`src/rtl/buffer_in_if.sv`:
```
// ---------------------------------------------------------------------------
// buffer_in_if
// Bundles the signals between the issue stage, the common data bus (CDB), the
// downstream functional unit and one single-entry reservation buffer.
//
// Signals:
//   in_hasInput   issue stage presents an instruction this cycle
//   in_device     target device code of the issued instruction
//   in_algorithm  operation select for the unit
//   in_valueA/B   operands {ready[35], tag[34:32], value[31:0]}
//   device_now    this buffer's device code (tied constant)
//   cdb_buzy      CDB carries a valid broadcast this cycle
//   cdb_device    producing device tag of the broadcast
//   cdb_value     broadcast result
//   nxt_buzy      downstream unit busy, cannot accept
//   out_buzy      entry occupied
//   out_ready     entry occupied and both operands ready
//   out_algorithm stored operation
//   out_valueA/B  stored operands
//
// Modports: master = issue/CDB/unit side, slave = the buffer.
// ---------------------------------------------------------------------------
interface buffer_in_if;
   logic        in_hasInput;
   logic [2:0]  in_device;
   logic [1:0]  in_algorithm;
   logic [35:0] in_valueA;
   logic [35:0] in_valueB;
   logic [2:0]  device_now;
   logic        cdb_buzy;
   logic [2:0]  cdb_device;
   logic [31:0] cdb_value;
   logic        nxt_buzy;
   logic        out_buzy;
   logic        out_ready;
   logic [1:0]  out_algorithm;
   logic [35:0] out_valueA;
   logic [35:0] out_valueB;

   modport master (
      output in_hasInput, in_device, in_algorithm, in_valueA, in_valueB,
      output device_now, cdb_buzy, cdb_device, cdb_value, nxt_buzy,
      input  out_buzy, out_ready, out_algorithm, out_valueA, out_valueB
   );

   modport slave (
      input  in_hasInput, in_device, in_algorithm, in_valueA, in_valueB,
      input  device_now, cdb_buzy, cdb_device, cdb_value, nxt_buzy,
      output out_buzy, out_ready, out_algorithm, out_valueA, out_valueB
   );
endinterface

```
`src/rtl/buffer_in.sv`:
```
// ---------------------------------------------------------------------------
// buffer_in
// Single-entry Tomasulo reservation buffer in front of one functional unit.
// Accepts an instruction issued to its own device, snoops the CDB to resolve
// pending operands, and presents the instruction to the unit once both
// operands are ready. The unit consumes it on any cycle where out_ready=1 and
// nxt_buzy=0.
//
// Ports:
//   clk  rising-edge clock
//   rst  synchronous active-high reset (clears the whole entry)
//   bus  buffer_in_if.slave (issue, CDB, downstream and stored-entry outputs)
// ---------------------------------------------------------------------------
module buffer_in (
   input  logic       clk,
   input  logic       rst,
   buffer_in_if.slave bus
);
   logic        r_buzy;
   logic [1:0]  r_algorithm;
   logic [35:0] r_value_a;
   logic [35:0] r_value_b;

   logic        w_ready;
   logic        w_dispatch;
   logic        w_accept;
   logic [35:0] w_src_a;
   logic [35:0] w_src_b;
   logic [35:0] w_fetch_a;
   logic [35:0] w_fetch_b;

   // A waiting operand whose tag matches a live broadcast takes the broadcast
   // value and becomes ready; a ready operand is never overwritten.
   function automatic logic [35:0] f_fetch_cdb(
      input logic [35:0] op,
      input logic        cdb_buzy,
      input logic [2:0]  cdb_device,
      input logic [31:0] cdb_value
   );
      logic [35:0] res;
      res = op;
      if (!op[35] && cdb_buzy && (cdb_device == op[34:32]))
         res = {1'b1, 3'b000, cdb_value};
      return res;
   endfunction

   // One fetch path per operand: snoops the stored operand while occupied,
   // the incoming operand while empty (same-cycle broadcast captured at issue).
   assign w_src_a   = r_buzy ? r_value_a : bus.in_valueA;
   assign w_src_b   = r_buzy ? r_value_b : bus.in_valueB;
   assign w_fetch_a = f_fetch_cdb(w_src_a, bus.cdb_buzy, bus.cdb_device, bus.cdb_value);
   assign w_fetch_b = f_fetch_cdb(w_src_b, bus.cdb_buzy, bus.cdb_device, bus.cdb_value);

   assign w_ready    = r_buzy & r_value_a[35] & r_value_b[35];
   assign w_dispatch = w_ready & ~bus.nxt_buzy;
   // Issue is only looked at while empty, so no refill on the dispatch cycle.
   assign w_accept   = ~r_buzy & bus.in_hasInput & (bus.in_device == bus.device_now);

   always_ff @(posedge clk) begin
      if (rst || w_dispatch) begin
         r_buzy      <= 1'b0;
         r_algorithm <= 2'b00;
         r_value_a   <= 36'd0;
         r_value_b   <= 36'd0;
      end else if (r_buzy) begin
         r_value_a   <= w_fetch_a;
         r_value_b   <= w_fetch_b;
      end else if (w_accept) begin
         r_buzy      <= 1'b1;
         r_algorithm <= bus.in_algorithm;
         r_value_a   <= w_fetch_a;
         r_value_b   <= w_fetch_b;
      end
   end

   assign bus.out_buzy      = r_buzy;
   assign bus.out_ready     = w_ready;
   assign bus.out_algorithm = r_algorithm;
   assign bus.out_valueA    = r_value_a;
   assign bus.out_valueB    = r_value_b;
endmodule

```
`src/flat_wrapper.sv`:
```
// flat-port wrapper written by rule: the top's interface ports become plain ports
module buffer_in_flat 
  (clk, rst, bus_in_hasInput, bus_in_device, bus_in_algorithm, bus_in_valueA, bus_in_valueB, bus_device_now, bus_cdb_buzy, bus_cdb_device, bus_cdb_value, bus_nxt_buzy, bus_out_buzy, bus_out_ready, bus_out_algorithm, bus_out_valueA, bus_out_valueB);
  buffer_in_if bus_i ();
  input  logic clk;
  input  logic rst;
  input wire logic [$bits(bus_i.in_hasInput)-1:0] bus_in_hasInput;
  input wire logic [$bits(bus_i.in_device)-1:0] bus_in_device;
  input wire logic [$bits(bus_i.in_algorithm)-1:0] bus_in_algorithm;
  input wire logic [$bits(bus_i.in_valueA)-1:0] bus_in_valueA;
  input wire logic [$bits(bus_i.in_valueB)-1:0] bus_in_valueB;
  input wire logic [$bits(bus_i.device_now)-1:0] bus_device_now;
  input wire logic [$bits(bus_i.cdb_buzy)-1:0] bus_cdb_buzy;
  input wire logic [$bits(bus_i.cdb_device)-1:0] bus_cdb_device;
  input wire logic [$bits(bus_i.cdb_value)-1:0] bus_cdb_value;
  input wire logic [$bits(bus_i.nxt_buzy)-1:0] bus_nxt_buzy;
  output wire logic [$bits(bus_i.out_buzy)-1:0] bus_out_buzy;
  output wire logic [$bits(bus_i.out_ready)-1:0] bus_out_ready;
  output wire logic [$bits(bus_i.out_algorithm)-1:0] bus_out_algorithm;
  output wire logic [$bits(bus_i.out_valueA)-1:0] bus_out_valueA;
  output wire logic [$bits(bus_i.out_valueB)-1:0] bus_out_valueB;
  assign bus_i.in_hasInput = bus_in_hasInput;
  assign bus_i.in_device = bus_in_device;
  assign bus_i.in_algorithm = bus_in_algorithm;
  assign bus_i.in_valueA = bus_in_valueA;
  assign bus_i.in_valueB = bus_in_valueB;
  assign bus_i.device_now = bus_device_now;
  assign bus_i.cdb_buzy = bus_cdb_buzy;
  assign bus_i.cdb_device = bus_cdb_device;
  assign bus_i.cdb_value = bus_cdb_value;
  assign bus_i.nxt_buzy = bus_nxt_buzy;
  assign bus_out_buzy = bus_i.out_buzy;
  assign bus_out_ready = bus_i.out_ready;
  assign bus_out_algorithm = bus_i.out_algorithm;
  assign bus_out_valueA = bus_i.out_valueA;
  assign bus_out_valueB = bus_i.out_valueB;
  buffer_in u_core (.clk(clk), .rst(rst), .bus(bus_i));
endmodule
```
`config.mk`:
```
export PLATFORM = ihp-sg13g2
export DESIGN_NAME = buffer_in_flat
export DESIGN_NICKNAME = d
export VERILOG_FILES = /design/src/rtl/buffer_in_if.sv /design/src/rtl/buffer_in.sv /design/src/flat_wrapper.sv
export SDC_FILE = /design/constraint.sdc
export NUM_CORES = 1
export LEC_CHECK = 0
export ABC_AREA = 1
export BUFFER_PORTS_ARGS = -buffer_cell sg13g2_buf_2
export CAP_MARGIN = 30
export CORE_UTILIZATION = 45
export CTS_CLUSTER_DIAMETER = 60
export DETAILED_ROUTE_END_ITERATION = 6
export GPL_ROUTABILITY_DRIVEN = 0
export HOLD_SLACK_MARGIN = 0.08
export PLACE_DENSITY = 0.74
export SLEW_MARGIN = 0
export SYNTH_ARGS = -nofsm -noshare
export SYNTH_HDL_FRONTEND = slang
export SYNTH_SLANG_ARGS = --single-unit
```
`constraint.sdc`:
```
create_clock -name clk -period 1.1 [get_ports clk]
set_input_delay 0.275 -clock clk [delete_from_list [all_inputs] [get_ports clk]]
set_output_delay 0.275 -clock clk [all_outputs]
set_load 0.03 [all_outputs]
```
==> results of run 1 <==
cells in the mapped netlist (all sizes together):
cell type and instances:
nand2 237, nor2 139, nand3 138, dfrbpq 75, inv 74, nor2b 68, buf 63, a21oi 11
o21ai 8, xnor2 3, nand4 1, tiehi 1
flip-flops by register name, indices dropped and copies added, names as in the netlist:
| name | count |
|---|---|
| u_core.bus.out_buzy | 1 |
| u_core.bus.out_valueB | 36 |
| u_core.bus.out_algorithm | 2 |
| u_core.bus.out_valueA | 36 |
cell families (layout without fill, tap and decap cells):
group,after synthesis,count (layout)
DFF,75,75
other,1,75
AOI/OAI and AO/OA,19,19
xor gates and xnor gates,3,3
and+or+nand+nor,583,583
buffers and inverters,137,485
cell type report:
class                           instances  area (um2)  share of cell area, %
Clock buffer                           27         822                   5.26
Clock inverter                          5        27.2                  0.174
Inverter                               74         421                   2.69
Multi-Input combinational cell        605        5490                   35.2
Sequential cell                        75        3680                   23.5
Tie cell                               75         544                   3.48
Timing Repair Buffer                  379        4640                   29.7
through the flow:
step,utilization (%),setup TNS [ps]
finish,73.6,-17520
global route,73.6,-23260
CTS,71.7,-15410
detailed placement,63.5,-18130
global placement,63.5,-16660
floorplan,-,-10730
critical path, cell delays in order (launching register included):
cell and delay [ps]:
dfrbpq_2 230, buf_8 100, nand2_2 40, nand2_2 60, nor2_2 80, nand2_2 60, nor2_2 130, nand2_2 140
nand2_2 50, nand2_2 80, buf_8 110, buf_8 80, nor2_2 60, nor2_2 40
metal layers:
metal   vias to the layer above  wire [um]  global-route usage [%]
Metal5                        -         36                       0
Metal4                        4       1050                  0.0932
Metal3                      170      11700                    17.1
Metal2                     2681      15100                    27.9
Metal1                     3332          -                       -
repair_timing:
item | 4_1_cts | 5_1_grt
setup buffers | 37 | 6
gates resized for setup | 94 | 73
setup endpoints to repair | 75 | 75
pin swaps | 80 | 72
endpoints found under the hold margin | 0 | 0
cell usage in the layout (no fill, tap or decap), drive strengths merged:
cell type | Yosys | layout
nor2b | 68 | 68
inv | 74 | 79
buf | 63 | 406
nand4 | 1 | 1
o21ai | 8 | 8
tiehi | 1 | 75
nand2 | 237 | 237
xnor2 | 3 | 3
a21oi | 11 | 11
nor2 | 139 | 139
nand3 | 138 | 138
dfrbpq | 75 | 75
power by group through the flow:
stage               registers, mW  clock network, mW  logic [mW]
finish                       3.97               3.28        1.62
global route                 3.98               3.45        1.76
CTS                          3.97               3.33        1.53
detailed placement           4.00                  0        1.40
global placement             3.99                  0        1.39
floorplan                    4.14                  0       0.648
final timing paths:
check,from,endpoint,slack [ps],depth (start not counted)
setup reg to reg,u_core.bus.out_buzy$_SDFF_PP0_,u_core.bus.out_valueB[31]$_SDFFE_PP0P_,-280,13
hold reg to reg,u_core.bus.out_algorithm[1]$_SDFFE_PP0P_,u_core.bus.out_algorithm[1]$_SDFFE_PP0P_,290,2
setup / recovery,u_core.bus.out_buzy$_SDFF_PP0_,u_core.bus.out_valueB[31]$_SDFFE_PP0P_,-280,13
hold / removal,bus_in_algorithm[1],u_core.bus.out_algorithm[1]$_SDFFE_PP0P_,180,3
==> metrics.csv, run 1 <==
metric,value,unit
Combinational Power Share,18.2,%
"Arr. time, crit path",1560,ps
maxcap violations,0,
largest family of logic cells by synthesized area,simple AND/OR/NAND/NOR gates,
Setup crit end kind,register,
Synth Instances,818,
slew margin rel.,93.1,%
VDD IR-drop max,14.5,mV
Final Critical Period,1380,ps
routed wire length,27.9,mm
Clk pwr share,37.0,%
Ports,196,
# clock sinks,75,
PortBufs,195,
post-synth top area cell,dfrbpq_1,
grt ovf,0,
first-pass iteration count of the detailed router,5,
clk_skew,10.1,ps
critical path class,reg2reg,
Final Slew Violations,0,
tap cells,0,
P per Cell Area,567,nW/um2
worst-skew pair later-pin latency,300,ps
max frequency,723,MHz
Die ar.,33700,um2
CTS tree,built,
sw frac,21.6,%
initial antenna violation count,0,
warnings from Yosys,1,
non-filler cells in the finished layout,1240,
top-area cell type share of the netlist area,37.0,%
Critical Path Source Type,register,
CTS Buf Count,17,
# setup viols final,75,
status,"complete, but fails checks",
area delta synth->final,57.4,%
P_leak,491,nW
"Reg clk slew, reported paths",30,ps
Initial DRC Count,359,
cts hold-fix bufs,0,
clock root cell,buf_8,
failing checks,"fanout limit, setup timing",
# rows,38,
vias per inst,4.99,
vias in the first global route,6379,
sequential share of the synthesized area,37.0,%
dpl hpwl,21.3,mm
Reg power frac,44.7,%
xor/xnor share of the synthesized area,0.439,%
routed vias,6187,
global-route wire length before repair,42.3,mm
"Period Utilization, post-route",126,%
largest net degree at the start of global routing,17,
Synth cell types,19,
placed cell count,1175,
Design Power,8.87,mW
nets@finish,1347,
compound-cell area share of the yosys netlist,1.74,%
gr usage total,11.0,%
measured slew at the worst slew-check pin,174,ps
Avg Inst Size Synth,12.1,um2
Required @ worst endpoint,1280,ps
#FFs+latches synth,75,
post-route cell area,15600,um2
maximum net fanout on the critical path,5,
count of final hold-check violations,0,
Int Power,6.95,mW
chip width,184,um
routed len/inst,22.5,um
ANT nets after route,0,
fraction of layout cells with a size suffix above 1,40.7,%
initial core utilization,46.8,%
dpl cell area,13500,um2
RSZ-0062 raised after global routing,yes,
DRC Markers,0,
die height,184,um
Fillers,1023,
pre-CTS setup slack,-300,ps
number of H-tree levels,4,
Mapped Area,9930,um2
post-route setup slack,-283,ps
Clock Tree Buf Depth,2,
ranking of synthesized cells by area,"dfrbpq_1, nand2_1, nand3_1, nor2_2, nor2b_1",
Core Region,21200,um2
n_diodes,0,
post-synthesis mux area share,0,%
hold slack,178,ps
Psw,1.92,mW
worst min-delay path class,in2reg,
pins over their fanout limit,1,
Simple-Gate Fraction of Synth Area,49.6,%
(Power assumes the default switching activity.)
==> run 2, diff against run 1 <==
--- a/config.mk
+++ b/config.mk
@@ -8,6 +8,7 @@
 export ABC_AREA = 1
 export BUFFER_PORTS_ARGS = -buffer_cell sg13g2_buf_2
 export CAP_MARGIN = 30
+export CORE_ASPECT_RATIO = 1.1
 export CORE_UTILIZATION = 45
 export CTS_CLUSTER_DIAMETER = 60
 export DETAILED_ROUTE_END_ITERATION = 6
==> run 2 against run 1 <==
  * The run still ends with fanout limit, setup timing unresolved
  * Register-to-register slack got worse by 30 ps
  * Flip-flop and latch count unchanged
  * Wire length about the same
  * Die area about the same
  * Critical path type unchanged
==> metrics.csv, run 2 (synthesis gave the netlist of run 1 again) <==
metric,value,unit,change
Critical Path Max Stage Delay,220,ps,about the same
post-route cell area,15500,um2,-0.52%
vias in the first global route,6216,,-2.6%
hold depth,3,,unchanged
DRC Markers,0,,unchanged
routed vias,6285,,+1.6%
# clock sinks,75,,unchanged
"Reg clk slew, reported paths",30,ps,about the same
largest net degree at the start of global routing,17,,unchanged
critical path class,reg2reg,,
dpl hpwl,21.6,mm,+1.2%
routed wire length,27.9,mm,about the same
most frequent cells in the layout,"buf_2, nand2_1, nand3_1",,
measured slew at the worst slew-check pin,169,ps,-4.83 ps
Hold Path End,u_core.bus.out_algorithm[1]$_SDFFE_PP0P_,,
max frequency,709,MHz,-2.0%
nets@finish,1369,,+1.6%
global-route wire length before repair,41.5,mm,-1.8%
Setup crit end kind,register,,
chip width,177,um,-3.8%
post-route setup slack,-311,ps,-28.1 ps
Final Slew Violations,0,,unchanged
Clock Tree Buf Depth,2,,unchanged
clock root cell,buf_8,,
maxcap violations,0,,unchanged
Required @ worst endpoint,1270,ps,about the same
grt ovf,0,,unchanged
# rows,40,,+5.3%
pins over their fanout limit,1,,unchanged
Ports,196,,unchanged
Hold Startpoint,bus_in_algorithm[1],,
Core Region,21300,um2,+0.48%
CP cell instances,inv_4 > buf_8 > nand2_2 > nand2_2 > nand2_1 > nand2_2 > nor2_2 > nand3_1 > buf_1 > buf_2 > buf_8 > nand3_1 > nand2_1 > nor2_1,,
P per Cell Area,561,nW/um2,-1.2%
failing checks,"fanout limit, setup timing",,
count of final hold-check violations,0,,unchanged
initial core utilization,46.5,%,-0.22 points
"Period Utilization, post-route",128,%,+2.6 points
PortBufs,195,,unchanged
status,"complete, but fails checks",,
worst min-delay path class,in2reg,,
n_diodes,0,,unchanged
pre-CTS setup slack,-269,ps,+31.5 ps
die height,191,um,+3.9%
CTS tree,built,,
Initial DRC Count,338,,-5.8%
number of H-tree levels,4,,unchanged
vias per inst,5.02,,+0.61%
Die ar.,33700,um2,about the same
Worst path most repeated cell,nand2_2,,
routed len/inst,22.3,um,-0.98%
# setup viols final,76,,+1.3%
tap cells,0,,unchanged
maximum net fanout on the critical path,8,,+3
R2R setup slack,-310,ps,-30 ps
worst-skew pair later-pin latency,290,ps,about the same
Design Power,8.72,mW,-1.7%
gr usage total,10.8,%,-0.16 points
fraction of layout cells with a size suffix above 1,37.8,%,-2.9 points
first-pass iteration count of the detailed router,4,,-1
initial antenna violation count,0,,unchanged
clk_skew,5.99,ps,-4.13 ps
P_leak,494,nW,+0.62%
Reg-to-Reg End,u_core.bus.out_valueA[10]$_SDFFE_PP0P_,,
CP max-delay cell,dfrbpq_2,,
slew margin rel.,93.3,%,+0.19 points
"most common cell after layout, fill and taps aside",buf_2,,
Worst Reg-to-Reg Cells,14,,+1
setup TNS,-18130,ps,-609 ps
ANT nets after route,0,,unchanged
CTS Buf Count,17,,unchanged
RR Startpoint,u_core.bus.out_buzy$_SDFF_PP0_,,
area delta synth->final,56.5,%,
RSZ-0062 raised after global routing,yes,,
cts hold-fix bufs,0,,unchanged
VDD IR-drop max,13.1,mV,-9.5%
"Arr. time, crit path",1590,ps,+30 ps
dpl cell area,13500,um2,+0.24%
Final Critical Period,1410,ps,+28.1 ps
Critical Path Source Type,register,,
## run 2: cell types whose count changed in the layout (fill, tap and decap cells not counted)
cell     delta
nand2_1    +22
nor2_2     -13
buf_8       -2
a21oi_1     +1
nand2_2    -22
buf_16      -1
a21oi_2     -1
buf_4       +4
buf_2       +3
nor2_1     +13
buf_1       +8
## run 2: critical path, delay by kind of cell (launching register included)
kind | cells | cell delay, ps
flops | 1 | 220
buf+inv | 5 | 420
simple gates | 9 | 640
## run 2: worst max path at each step
stage	start	to	slack, ps	cells after the start
after floorplan	u_core.bus.out_buzy$_SDFF_PP0_	u_core.bus.out_valueA[11]$_SDFFE_PP0P_	-170	14
after global placement	bus_in_valueB[32]	u_core.bus.out_valueB[17]$_SDFFE_PP0P_	-240	13
after detailed placement	bus_in_valueB[32]	u_core.bus.out_valueB[28]$_SDFFE_PP0P_	-270	12
after CTS	u_core.bus.out_buzy$_SDFF_PP0_	u_core.bus.out_valueA[17]$_SDFFE_PP0P_	-230	12
after global routing	u_core.bus.out_buzy$_SDFF_PP0_	u_core.bus.out_valueA[10]$_SDFFE_PP0P_	-440	14
final	u_core.bus.out_buzy$_SDFF_PP0_	u_core.bus.out_valueA[10]$_SDFFE_PP0P_	-310	14
## run 2: cell type report
class                      instances  area, um2
multi-input combinational        605       5360
timing repair buffer             401       4760
inverter                          74        421
clock inverter                     5       27.2
sequential                        75       3680
fill                            1070       5790
clock buffer                      17        749
tie                               75        544
## run 2: per-layer routing
layer   GRT usage, %  wire length [um]  vias up
Metal5             0                 0        -
Metal4         0.107              1090        0
Metal3          16.0             11300      166
Metal2          28.6             15500     2753
Metal1             -                 -     3366
## run 2: stage by stage
stage	std cells	hold WS, ps	util (%)
after floorplan	892	356	-
after global placement	1179	274	63.3
after detailed placement	1180	284	63.3
after CTS	1244	158	71.1
after global routing	1252	166	72.8
final	1252	184	72.8
## run 2: report_power, final
part	switching, mW	total (mW)	internal, mW
Clock	0.945	3.13	2.19
Combinational	0.863	1.62	0.761
Sequential	0.0542	3.96	3.91
## run 2: repair_timing
item                       CTS  global route
cloned                       0             0
setup buffers               43            12
setup endpoints to repair   76            76
gates resized for setup     72            57
pin swaps                   39            21
==> run 3, diff against run 2 <==
--- a/config.mk
+++ b/config.mk
@@ -11,10 +11,12 @@
 export CORE_ASPECT_RATIO = 1.1
 export CORE_UTILIZATION = 45
 export CTS_CLUSTER_DIAMETER = 60
+export CTS_CLUSTER_SIZE = 6
 export DETAILED_ROUTE_END_ITERATION = 6
 export GPL_ROUTABILITY_DRIVEN = 0
 export HOLD_SLACK_MARGIN = 0.08
-export PLACE_DENSITY = 0.74
+export PLACE_DENSITY = 0.71
+export SETUP_SLACK_MARGIN = 0.3
 export SLEW_MARGIN = 0
 export SYNTH_ARGS = -nofsm -noshare
 export SYNTH_HDL_FRONTEND = slang
==> constraint.sdc (replaced) <==
create_clock -name clk -period 1.3 [get_ports clk]
set_input_delay 0.325 -clock clk [delete_from_list [all_inputs] [get_ports clk]]
set_output_delay 0.325 -clock clk [all_outputs]
set_load 0.03 [all_outputs]
==> run 3 against run 2 <==
  * The flow still finishes with violations (fanout limit, setup timing)
  * Final cell count shrank 3.4%
  * Sequential power decreased by 15%
  * Register-to-register slack better by 230 ps
  * Clock skew decreased by 1.6 ps
  * First-iteration DRC count fell by 24%
  * Worst hold slack better by 51 ps
  * Combinational power shrank 27%
  * Clock power fell by 11%
  * Core utilization shrank 5.4 points
  * Via count shrank 5.3%
  * Maximum frequency increased by 2.1%
  * Highest routed layer unchanged
==> metrics.csv, run 3 (synthesis gave the netlist of run 1 again) <==
metric,value,unit,change
max frequency,724,MHz,+2.1%
Reg power frac,45.8,%,+0.3 points
maxcap violations,0,,unchanged
Design Power,7.34,mW,-16%
Worst Reg-to-Reg Cells,13,,-1
Setup crit end kind,register,,
critical path class,reg2reg,,
vias per inst,4.92,,-1.9%
status,"complete, but fails checks",,
global-route wire length before repair,40.3,mm,-2.9%
Psw,1.57,mW,-16%
"most common cell after layout, fill and taps aside",buf_2,,
"Reg clk slew, reported paths",30,ps,about the same
Hold Path End,u_core.bus.out_algorithm[1]$_SDFFE_PP0P_,,
gr usage total,10.6,%,-0.27 points
slew margin rel.,92.3,%,-0.99 points
Final Slew Violations,0,,unchanged
grt ovf,0,,unchanged
P per Cell Area,510,nW/um2,-9.1%
clock root cell,buf_8,,
most frequent cells in the layout,"buf_2, nand2_1, nand3_1",,
detailed-routed wire length on Metal4,564,um,-48%
Hold Startpoint,bus_in_algorithm[1],,
CTS tree,built,,
routed len/inst,21.8,um,-2.0%
routed wire length,26.4,mm,-5.3%
RSZ-0062 raised after global routing,yes,,
Critical Path Source Type,register,,
initial antenna violation count,0,,unchanged
# setup viols final,64,,-16%
clk_skew,4.36,ps,-1.63 ps
VDD IR-drop max,6.68,mV,-49%
tap cells,0,,unchanged
number of H-tree levels,4,,unchanged
setup TNS,-2370,ps,+15750 ps
measured slew at the worst slew-check pin,194,ps,+24.9 ps
Die ar.,33700,um2,unchanged
post-route setup slack,-81.7,ps,+230 ps
Reg-to-Reg End,u_core.bus.out_valueA[7]$_SDFFE_PP0P_,,
RR Startpoint,u_core.bus.out_buzy$_SDFF_PP0_,,
hold depth,3,,unchanged
area delta synth->final,44.9,%,
Required @ worst endpoint,1470,ps,+200 ps
dpl hpwl,21.6,mm,-0.15%
worst-skew pair later-pin latency,290,ps,about the same
DRC Markers,0,,unchanged
maximum net fanout on the critical path,8,,unchanged
Critical Path Max Stage Delay,240,ps,+20 ps
count of final hold-check violations,0,,unchanged
vias in the first global route,6160,,-0.90%
CP max-delay cell,dfrbpq_2,,
CP cell instances,inv_4 > buf_2 > nand2_2 > nand2_2 > nand2_1 > nor2b_2 > buf_1 > buf_2 > buf_8 > nand3_1 > nand2_1 > nor2_2 > nor2_1,,
"Arr. time, crit path",1550,ps,-40 ps
Metal2 WL,14.3,mm,-7.8%
chip width,177,um,unchanged
pins over their fanout limit,1,,unchanged
initial core utilization,46.5,%,unchanged
PortBufs,195,,unchanged
sw frac,21.4,%,+0.036 points
routed vias,5953,,-5.3%
# clock sinks,75,,unchanged
Clk pwr share,38.0,%,+2.1 points
Int Power,5.77,mW,-16%
n_diodes,0,,unchanged
P_leak,537,nW,+8.8%
Fillers,1143,,+6.8%
R2R setup slack,-80,ps,+230 ps
worst min-delay path class,in2reg,,
Combinational Power Share,16.2,%,-2.4 points
CTS Buf Count,17,,unchanged
first-pass iteration count of the detailed router,4,,unchanged
Clock Tree Buf Depth,2,,unchanged
# rows,40,,unchanged
cts hold-fix bufs,0,,unchanged
largest net degree at the start of global routing,17,,unchanged
Final Critical Period,1380,ps,-29.6 ps
failing checks,"fanout limit, setup timing",,
WL Metal3,11.5,mm,+2.2%
placed cell count,1165,,-1.3%
ANT nets after route,0,,unchanged
fraction of layout cells with a size suffix above 1,33.7,%,-4.1 points
"Period Utilization, post-route",106,%,-22 points
Ports,196,,unchanged
Initial DRC Count,256,,-24%
non-filler cells in the finished layout,1209,,-3.4%
die height,191,um,unchanged
nets@finish,1316,,-3.9%
Core Region,21300,um2,unchanged
run 3: timing repair:
| action | in CTS | in global routing |
|---|---|---|
| resized for setup | 28 | 26 |
| endpoints found under the setup margin | 78 | 81 |
| setup buffers | 4 | 8 |
| pin swaps | 8 | 8 |
| endpoints found under the hold margin | 0 | 0 |
run 3: layout make-up:
cell class | count | area [um2] | area share, %
sequential | 75 | 3680 | 25.5
clock inverter | 5 | 27.2 | 0.189
clock buffer | 27 | 822 | 5.71
timing repair buffer | 348 | 3720 | 25.8
multi-input combinational | 605 | 5200 | 36.1
inverter | 74 | 410 | 2.85
tie | 75 | 544 | 3.78
run 3: how the worst max path moves through the flow:
stage	startpoint	to	slack, ps	cells after the start
4_1_cts	u_core.bus.out_buzy$_SDFF_PP0_	u_core.bus.out_valueA[31]$_SDFFE_PP0P_	-70	12
2_1_floorplan	u_core.bus.out_buzy$_SDFF_PP0_	u_core.bus.out_valueA[11]$_SDFFE_PP0P_	30	14
3_5_place_dp	bus_in_valueB[32]	u_core.bus.out_valueB[20]$_SDFFE_PP0P_	-130	12
5_1_grt	u_core.bus.out_buzy$_SDFF_PP0_	u_core.bus.out_valueA[30]$_SDFFE_PP0P_	-170	13
3_3_place_gp	bus_in_valueB[35]	u_core.bus.out_valueB[20]$_SDFFE_PP0P_	-110	12
6_report	u_core.bus.out_buzy$_SDFF_PP0_	u_core.bus.out_valueA[7]$_SDFFE_PP0P_	-80	13
run 3: through the flow:
stage | area, um2 | hold slack (ps) | setup WS (ps) | util, %
3_5_place_dp | 13100 | 279 | -135 | 61.5
5_1_grt | 14400 | 222 | -166 | 67.5
4_1_cts | 14200 | 220 | -65.4 | 66.4
2_1_floorplan | 10500 | 356 | 32.5 | -
6_report | 14400 | 235 | -81.7 | 67.5
3_3_place_gp | 13100 | 280 | -107 | 61.5
run 3: layer usage:
layer	part of all wire, %	up-vias	GRT usage (%)
Metal1	-	3269	-
Metal4	2.1	0	0.0401
Metal5	0	-	0
Metal3	44	94	16.5
Metal2	54	2590	26.8
run 3: power by group through the flow:
stage / combinational [mW] / sequential [mW] / clock (mW)
finish: 1.19 / 3.36 / 2.79
global route: 1.31 / 3.37 / 2.92
CTS: 1.16 / 3.36 / 2.83
detailed placement: 1.13 / 3.39 / 0
global placement: 1.12 / 3.38 / 0
floorplan: 0.552 / 3.50 / 0
run 3: critical path: cells and delay by family (launching register included):
family / cells / cell delay (ps)
flops: 1 / 240
simple gates: 8 / 550
buf+inv: 5 / 460
